`src/rtl/am_pkg.sv`:
```
// am_pkg: shared sample width, ramp FSM encoding and envelope clamp limits.
package am_pkg;
  localparam int W = 8;
  localparam int ENV_MIN = 0;
  localparam int ENV_MAX = 255;
  typedef enum logic [1:0] {IDLE = 2'd0, RAMP_UP = 2'd1, RUN = 2'd2, RAMP_DOWN = 2'd3} am_state_t;
endpackage

```
`src/rtl/am_modulator_if.sv`:
```
// am_modulator_if: control inputs, audio/carrier sample streams and modulated output of the AM modulator.
interface am_modulator_if;
  import am_pkg::*;
  logic enable;
  logic [W-1:0] dc_level;
  logic [W-1:0] mod_index;
  logic signed [W-1:0] audio;
  logic audio_valid;
  logic signed [W-1:0] carrier;
  logic carrier_valid;
  logic signed [W-1:0] am_out;
  logic out_valid;
  logic clip;
  logic running;
  modport master (
    output enable, dc_level, mod_index, audio, audio_valid, carrier, carrier_valid,
    input am_out, out_valid, clip, running
  );
  modport slave (
    input enable, dc_level, mod_index, audio, audio_valid, carrier, carrier_valid,
    output am_out, out_valid, clip, running
  );
endinterface

```
`src/rtl/am_ramp_ctrl.sv`:
```
// am_ramp_ctrl: soft-start/stop FSM stepping the carrier level by one every RAMP_DIV carrier samples.
module am_ramp_ctrl
  import am_pkg::*;
#(
  parameter int RAMP_DIV = 16
) (
  input  logic         clk,
  input  logic         rst,
  input  logic         enable,
  input  logic         carrier_valid,
  input  logic [W-1:0] dc_level,
  output logic [W-1:0] ramp_lvl,
  output logic         running,
  output logic         audio_gate
);
  localparam int CW = RAMP_DIV > 1 ? $clog2(RAMP_DIV) : 1;
  localparam logic [CW-1:0] CMAX = CW'(RAMP_DIV - 1);
  am_state_t state, state_nxt;
  logic [CW-1:0] cnt;
  logic [W-1:0] lvl_nxt;
  logic tick;
  assign tick = carrier_valid && cnt == CMAX;
  assign running = state == RUN;
  assign audio_gate = state == RUN;
  always_ff @(posedge clk) begin
    if (!rst) begin
      state <= IDLE;
      ramp_lvl <= '0;
      cnt <= '0;
    end else begin
      state <= state_nxt;
      ramp_lvl <= lvl_nxt;
      if (carrier_valid) cnt <= tick ? '0 : cnt + 1'b1;
    end
  end
  // enable is tested before the level compare so a drop always wins
  always_comb begin
    state_nxt = state;
    lvl_nxt = ramp_lvl;
    case (state)
      IDLE: begin
        lvl_nxt = '0;
        state_nxt = enable ? RAMP_UP : IDLE;
      end
      RAMP_UP: begin
        lvl_nxt = tick && ramp_lvl < dc_level ? ramp_lvl + 1'b1 : ramp_lvl;
        state_nxt = !enable ? RAMP_DOWN : ramp_lvl >= dc_level ? RUN : RAMP_UP;
      end
      RUN: begin
        lvl_nxt = !tick || ramp_lvl == dc_level ? ramp_lvl
                : ramp_lvl < dc_level ? ramp_lvl + 1'b1 : ramp_lvl - 1'b1;
        state_nxt = enable ? RUN : RAMP_DOWN;
      end
      RAMP_DOWN: begin
        lvl_nxt = tick && ramp_lvl != '0 ? ramp_lvl - 1'b1 : ramp_lvl;
        state_nxt = enable ? RAMP_UP : ramp_lvl == '0 ? IDLE : RAMP_DOWN;
      end
    endcase
  end
endmodule

```
`src/rtl/am_modulator.sv`:
```
// am_modulator: carrier x clamp(ramped DC level + gated audio x depth), three-stage pipeline.
module am_modulator
  import am_pkg::*;
#(
  parameter int RAMP_DIV = 16
) (
  input logic clk,
  input logic rst,
  am_modulator_if.slave bus
);
  localparam int PW = 2 * W + 1;
  localparam logic signed [W+1:0] LO = (W + 2)'(ENV_MIN);
  localparam logic signed [W+1:0] HI = (W + 2)'(ENV_MAX);
  logic [W-1:0] ramp_lvl, lvl1, env, env2;
  logic gate, v1, v2, clip2, clamp_lo, clamp_hi, unused;
  logic signed [W-1:0] audio_hold, car1, car2;
  logic signed [PW-1:0] prod_a, prod_o;
  logic signed [W+1:0] p, p1, sum;
  am_ramp_ctrl #(.RAMP_DIV(RAMP_DIV)) u_ramp (
    .clk(clk),
    .rst(rst),
    .enable(bus.enable),
    .carrier_valid(bus.carrier_valid),
    .dc_level(bus.dc_level),
    .ramp_lvl(ramp_lvl),
    .running(bus.running),
    .audio_gate(gate)
  );
  // the high slice of each product is the floor of product / 256
  assign prod_a = PW'(audio_hold) * PW'($signed({1'b0, bus.mod_index}));
  assign p = gate ? {prod_a[PW-1], prod_a[PW-1:W]} : '0;
  assign sum = $signed({2'b00, lvl1}) + p1;
  assign clamp_lo = sum < LO;
  assign clamp_hi = sum > HI;
  assign env = clamp_lo ? W'(ENV_MIN) : clamp_hi ? W'(ENV_MAX) : sum[W-1:0];
  assign prod_o = PW'($signed({1'b0, env2})) * PW'(car2);
  assign unused = ^{prod_a[W-1:0], prod_o[PW-1], prod_o[W-1:0]};
  always_ff @(posedge clk) begin
    if (!rst) begin
      audio_hold <= '0;
      v1 <= 1'b0;
      v2 <= 1'b0;
      p1 <= '0;
      lvl1 <= '0;
      car1 <= '0;
      car2 <= '0;
      env2 <= '0;
      clip2 <= 1'b0;
      bus.am_out <= '0;
      bus.out_valid <= 1'b0;
      bus.clip <= 1'b0;
    end else begin
      if (bus.audio_valid) audio_hold <= bus.audio;
      v1 <= bus.carrier_valid;
      p1 <= p;
      lvl1 <= ramp_lvl;
      car1 <= bus.carrier;
      v2 <= v1;
      env2 <= env;
      clip2 <= clamp_lo || clamp_hi;
      car2 <= car1;
      bus.out_valid <= v2;
      if (v2) begin
        bus.am_out <= prod_o[2*W-1:W];
        bus.clip <= clip2;
      end
    end
  end
endmodule

```
`src/flat_wrapper.sv`:
```
// flat-port wrapper written by rule: the top's interface ports become plain ports
module am_modulator_flat import am_pkg::*;
#(
  parameter int RAMP_DIV = 16
)
  (clk, rst, bus_enable, bus_dc_level, bus_mod_index, bus_audio, bus_audio_valid, bus_carrier, bus_carrier_valid, bus_am_out, bus_out_valid, bus_clip, bus_running);
  am_modulator_if bus_i ();
  input logic clk;
  input logic rst;
  input wire logic [$bits(bus_i.enable)-1:0] bus_enable;
  input wire logic [$bits(bus_i.dc_level)-1:0] bus_dc_level;
  input wire logic [$bits(bus_i.mod_index)-1:0] bus_mod_index;
  input wire logic [$bits(bus_i.audio)-1:0] bus_audio;
  input wire logic [$bits(bus_i.audio_valid)-1:0] bus_audio_valid;
  input wire logic [$bits(bus_i.carrier)-1:0] bus_carrier;
  input wire logic [$bits(bus_i.carrier_valid)-1:0] bus_carrier_valid;
  output wire logic [$bits(bus_i.am_out)-1:0] bus_am_out;
  output wire logic [$bits(bus_i.out_valid)-1:0] bus_out_valid;
  output wire logic [$bits(bus_i.clip)-1:0] bus_clip;
  output wire logic [$bits(bus_i.running)-1:0] bus_running;
  assign bus_i.enable = bus_enable;
  assign bus_i.dc_level = bus_dc_level;
  assign bus_i.mod_index = bus_mod_index;
  assign bus_i.audio = bus_audio;
  assign bus_i.audio_valid = bus_audio_valid;
  assign bus_i.carrier = bus_carrier;
  assign bus_i.carrier_valid = bus_carrier_valid;
  assign bus_am_out = bus_i.am_out;
  assign bus_out_valid = bus_i.out_valid;
  assign bus_clip = bus_i.clip;
  assign bus_running = bus_i.running;
  am_modulator #(.RAMP_DIV(RAMP_DIV)) u_core (.clk(clk), .rst(rst), .bus(bus_i));
endmodule
```
`config.mk`:
```
export PLATFORM = ihp-sg13g2
export DESIGN_NAME = am_modulator_flat
export DESIGN_NICKNAME = d
export VERILOG_FILES = /design/src/rtl/am_pkg.sv /design/src/rtl/am_modulator_if.sv /design/src/rtl/am_ramp_ctrl.sv /design/src/rtl/am_modulator.sv /design/src/flat_wrapper.sv
export SDC_FILE = /design/constraint.sdc
export NUM_CORES = 1
export LEC_CHECK = 0
export ABC_AREA = 1
export BUFFER_PORTS_ARGS = -buffer_cell sg13g2_buf_2
export CAP_MARGIN = 20
export CELL_PAD_IN_SITES_DETAIL_PLACEMENT = 0
export CELL_PAD_IN_SITES_GLOBAL_PLACEMENT = 1
export CORE_ASPECT_RATIO = 0.8
export CORE_MARGIN = 24
export CORE_UTILIZATION = 48
export CTS_CLUSTER_DIAMETER = 50
export DETAILED_ROUTE_END_ITERATION = 8
export PLACE_DENSITY = 0.87
export RECOVER_POWER = 25
export SLEW_MARGIN = 20
export SYNTH_ARGS = -nofsm -noshare
export SYNTH_HDL_FRONTEND = slang
export SYNTH_SLANG_ARGS = --single-unit
```
`constraint.sdc`:
```
create_clock -name clk -period 2.9 [get_ports clk]
set_input_delay 0.29 -clock clk [delete_from_list [all_inputs] [get_ports clk]]
set_output_delay 0.29 -clock clk [all_outputs]
set_load 0.01 [all_outputs]
```
==> results.cfg <==
[final_layout]
area_delta_synth_final_pct = 8.67
antennaDiodeCount = 0
fillers = 1798
nets = 1404
drive_gt1_share_pct = 7.59

[logic_synthesis]
seq_area_frac_synth_pct = 25.9
synthTopCellsByArea = dfrbpq_1, nand2_1, xnor2_1
synth-seq-cells = 75
ys_types = 34
synth_warnings = 1
synth_area_um2 = 14200
syn_inst = 1249
synth_top_cell_area_share_pct = 25.9
synth_flop_cell = dfrbpq_1
syn_avg_cell_area_um2 = 11.4
yosys.area.top_type = dfrbpq_1

[timing]
worstMarginPinSlew_ps = 350
setup_viol = 0
skew_ps = 8.43
fin_tns_setup_ps = 0
fin_crit_sh_pct = 87.3
worst_slew_margin_rel_pct = 86.1
rsz0062_at_grt = no
hold_viol_final = 0
slew_viol_final = 0
period_needed_ps = 2530
drv_fanout = 1
fmax_ghz = 0.395

[status]
status = complete, but fails checks
violations = max-fanout violations

[route]
drtAntennaViolNets = 0
first_pass_iters = 4
wl_per_cell_um = 16.7
first_iter_violations = 247
route.detailed.drc = 0
vias = 7103
via_per_inst = 5.18
wirelength_mm = 22.9

[clock_network]
clkLatencyLatePin_ps = 300
cts_buffer_depth = 2
cts_setup_buffers = 0
cts.sinks = 75
cts_tree = built
clkTransAtPathRegs_ps = 30
cts-root-buf = buf_8
cts_max_level = 4
cts_buffers = 17

[die]
taps = 0
initial_core_util_pct = 48.9
num_rows = 40
die_h_um = 202
core_um2 = 29000
die_w_um = 240
die_area_um2 = 48500
design.portCount = 48

[grt]
grt_overflow_total = 0
grt_max_degree = 17
globalRouteTotalUtil_pct = 6.46
antenna_found_initial = 0
grt_pass1_wl_mm = 39.0
grt_pass1_vias = 7198

[setup_path]
crit_type = reg -> reg
worst_setup_path_start_kind = flop
end_kind = flop
worstPathRequired_ps = 3080
worstPathMaxFanout = 6
critPathArrivalTime_ps = 2710

[pwr]
power.internal_uw = 2630
peakVddDrop_v = 0.0193
sequentialPowerShare_pct = 45.6
clkPwrFrac_pct = 34.2
power_uw = 3470
combPwrFrac_pct = 20.2
powerDensity_nw_per_um2 = 225
swShare_pct = 24.0
p_sw_uw = 831
p_leak_uw = 0.901

[placed_design]
place_congestion = 0.471
dp_hpwl_mm = 19.2
numPortBuffers = 47

[run]
maxCapViolCount = 0

[worst_hold_path]
hold_path.class = in -> reg
metrics by stage:
stage	setup slack (ps)	hold slack, ps	utilization [%]	instances	instance area (um2)
final	368	140	53.1	1370	15400
after CTS	332	116	53.1	1370	15400
after detailed placement	277	249	50.5	1348	14600
after global routing	45.6	114	53.1	1370	15400
after floorplan	651	241	-	1323	14700
after global placement	392	244	50.5	1348	14600
routing by layer:
metal / wire length, um / track usage [%] / up-vias
Metal5: 0 / 0 / -
Metal4: 262 / 0 / 0
Metal3: 9980 / 10.6 / 69
Metal2: 12700 / 15.7 / 2965
Metal1: - / - / 4069
kinds of logic after synthesis:
family,after synthesis,synth area share (%)
other cells,1,0.0511
compound gates,164,11.0
buf+inv,234,12.2
flops,75,25.9
xor+xnor,152,15.5
simple gates,623,35.3
cell usage after synthesis, drive strengths merged (3+ instances only):
cell    number
nor2       121
nand3b       6
xnor2      101
and2        10
xor2        51
inv        186
or2          3
buf         48
nand2b      25
a22oi       21
a21oi       92
nor3        26
a21o         7
nand2      320
o21ai       43
nand4        4
dfrbpq      75
nand3       66
nor2b       41
final timing paths:
path | startpoint | to | slack, ps | cells past startpoint
worst max-delay path | u_core.audio_hold[6]$_SDFFE_PN0P_ | u_core.p1[6]$_SDFF_PN0_ | 370 | 19
worst max register to register | u_core.audio_hold[6]$_SDFFE_PN0P_ | u_core.p1[6]$_SDFF_PN0_ | 370 | 19
worst min-delay path | bus_carrier[7] | u_core.car1[7]$_SDFF_PN0_ | 140 | 3
worst min register to register | u_core.v1$_SDFF_PN0_ | u_core.v2$_SDFF_PN0_ | 250 | 2
power groups by stage:
| stage | combinational (uW) | clock (uW) | sequential, uW |
|---|---|---|---|
| 2_1_floorplan | 641 | 0 | 1550 |
| 3_3_place_gp | 685 | 0 | 1590 |
| 3_5_place_dp | 697 | 0 | 1590 |
| 4_1_cts | 700 | 1210 | 1580 |
| 5_1_grt | 795 | 1250 | 1590 |
| 6_report | 699 | 1190 | 1580 |
critical path: stages, from the launching register on:
cell and delay, ps:
dfrbpq_1 230, buf_1 170, nand2_1 110, xnor2_1 130
xnor2_1 150, xnor2_1 150, xor2_1 160, xnor2_1 140
xnor2_1 130, xnor2_1 110, a21oi_1 120, nor2_1 90
nand2b_1 120, nor3_1 160, nand3_1 170, nand2_2 60
nand2_1 50, nand2_1 40, xnor2_1 90, nor2_1 40
final cells by class:
cell class	instances	area, um2	area share [%]
Clock buffer	17	749	4.86
Sequential cell	75	3680	23.8
Multi-Input combinational cell	939	8780	56.9
Clock inverter	5	27.2	0.176
Inverter	186	1040	6.72
Timing Repair Buffer	73	613	3.98
Tie cell	75	544	3.53
flip-flops by register name, indices dropped and copies added, names as in the netlist:
register                flops
u_core.bus.am_out           8
u_core.lvl1                 8
u_core.u_ramp.state         2
u_core.p1                   8
u_core.v1                   1
u_core.car1                 8
u_core.u_ramp.ramp_lvl      8
u_core.bus.out_valid        1
u_core.audio_hold           8
u_core.u_ramp.cnt           4
u_core.env2                 8
u_core.clip2                1
u_core.v2                   1
u_core.car2                 8
u_core.bus.clip             1
what timing repair did:
action                     4_1_cts  5_1_grt
hold buffers                     0        0
gates resized for setup          0        1
setup endpoints to repair        0        1
cells in the final DEF (no fill, tap or decap), types with 24 or more instances in the layout:
cell type  synthesis  routed
nor3_1            26      26
o21ai_1           43      43
a21oi_1           90      90
xnor2_1          101     101
dfrbpq_1          75      74
buf_1             18      27
nand3_1           66      66
inv_1            181     186
xor2_1            51      51
nor2_1           117     117
nand2_1          294     294
nand2b_1          24      24
tiehi              1      75
nand2_2           26      26
buf_2              8      46
nor2b_1           39      39
Note: power is estimated with default switching activity, not from simulation.
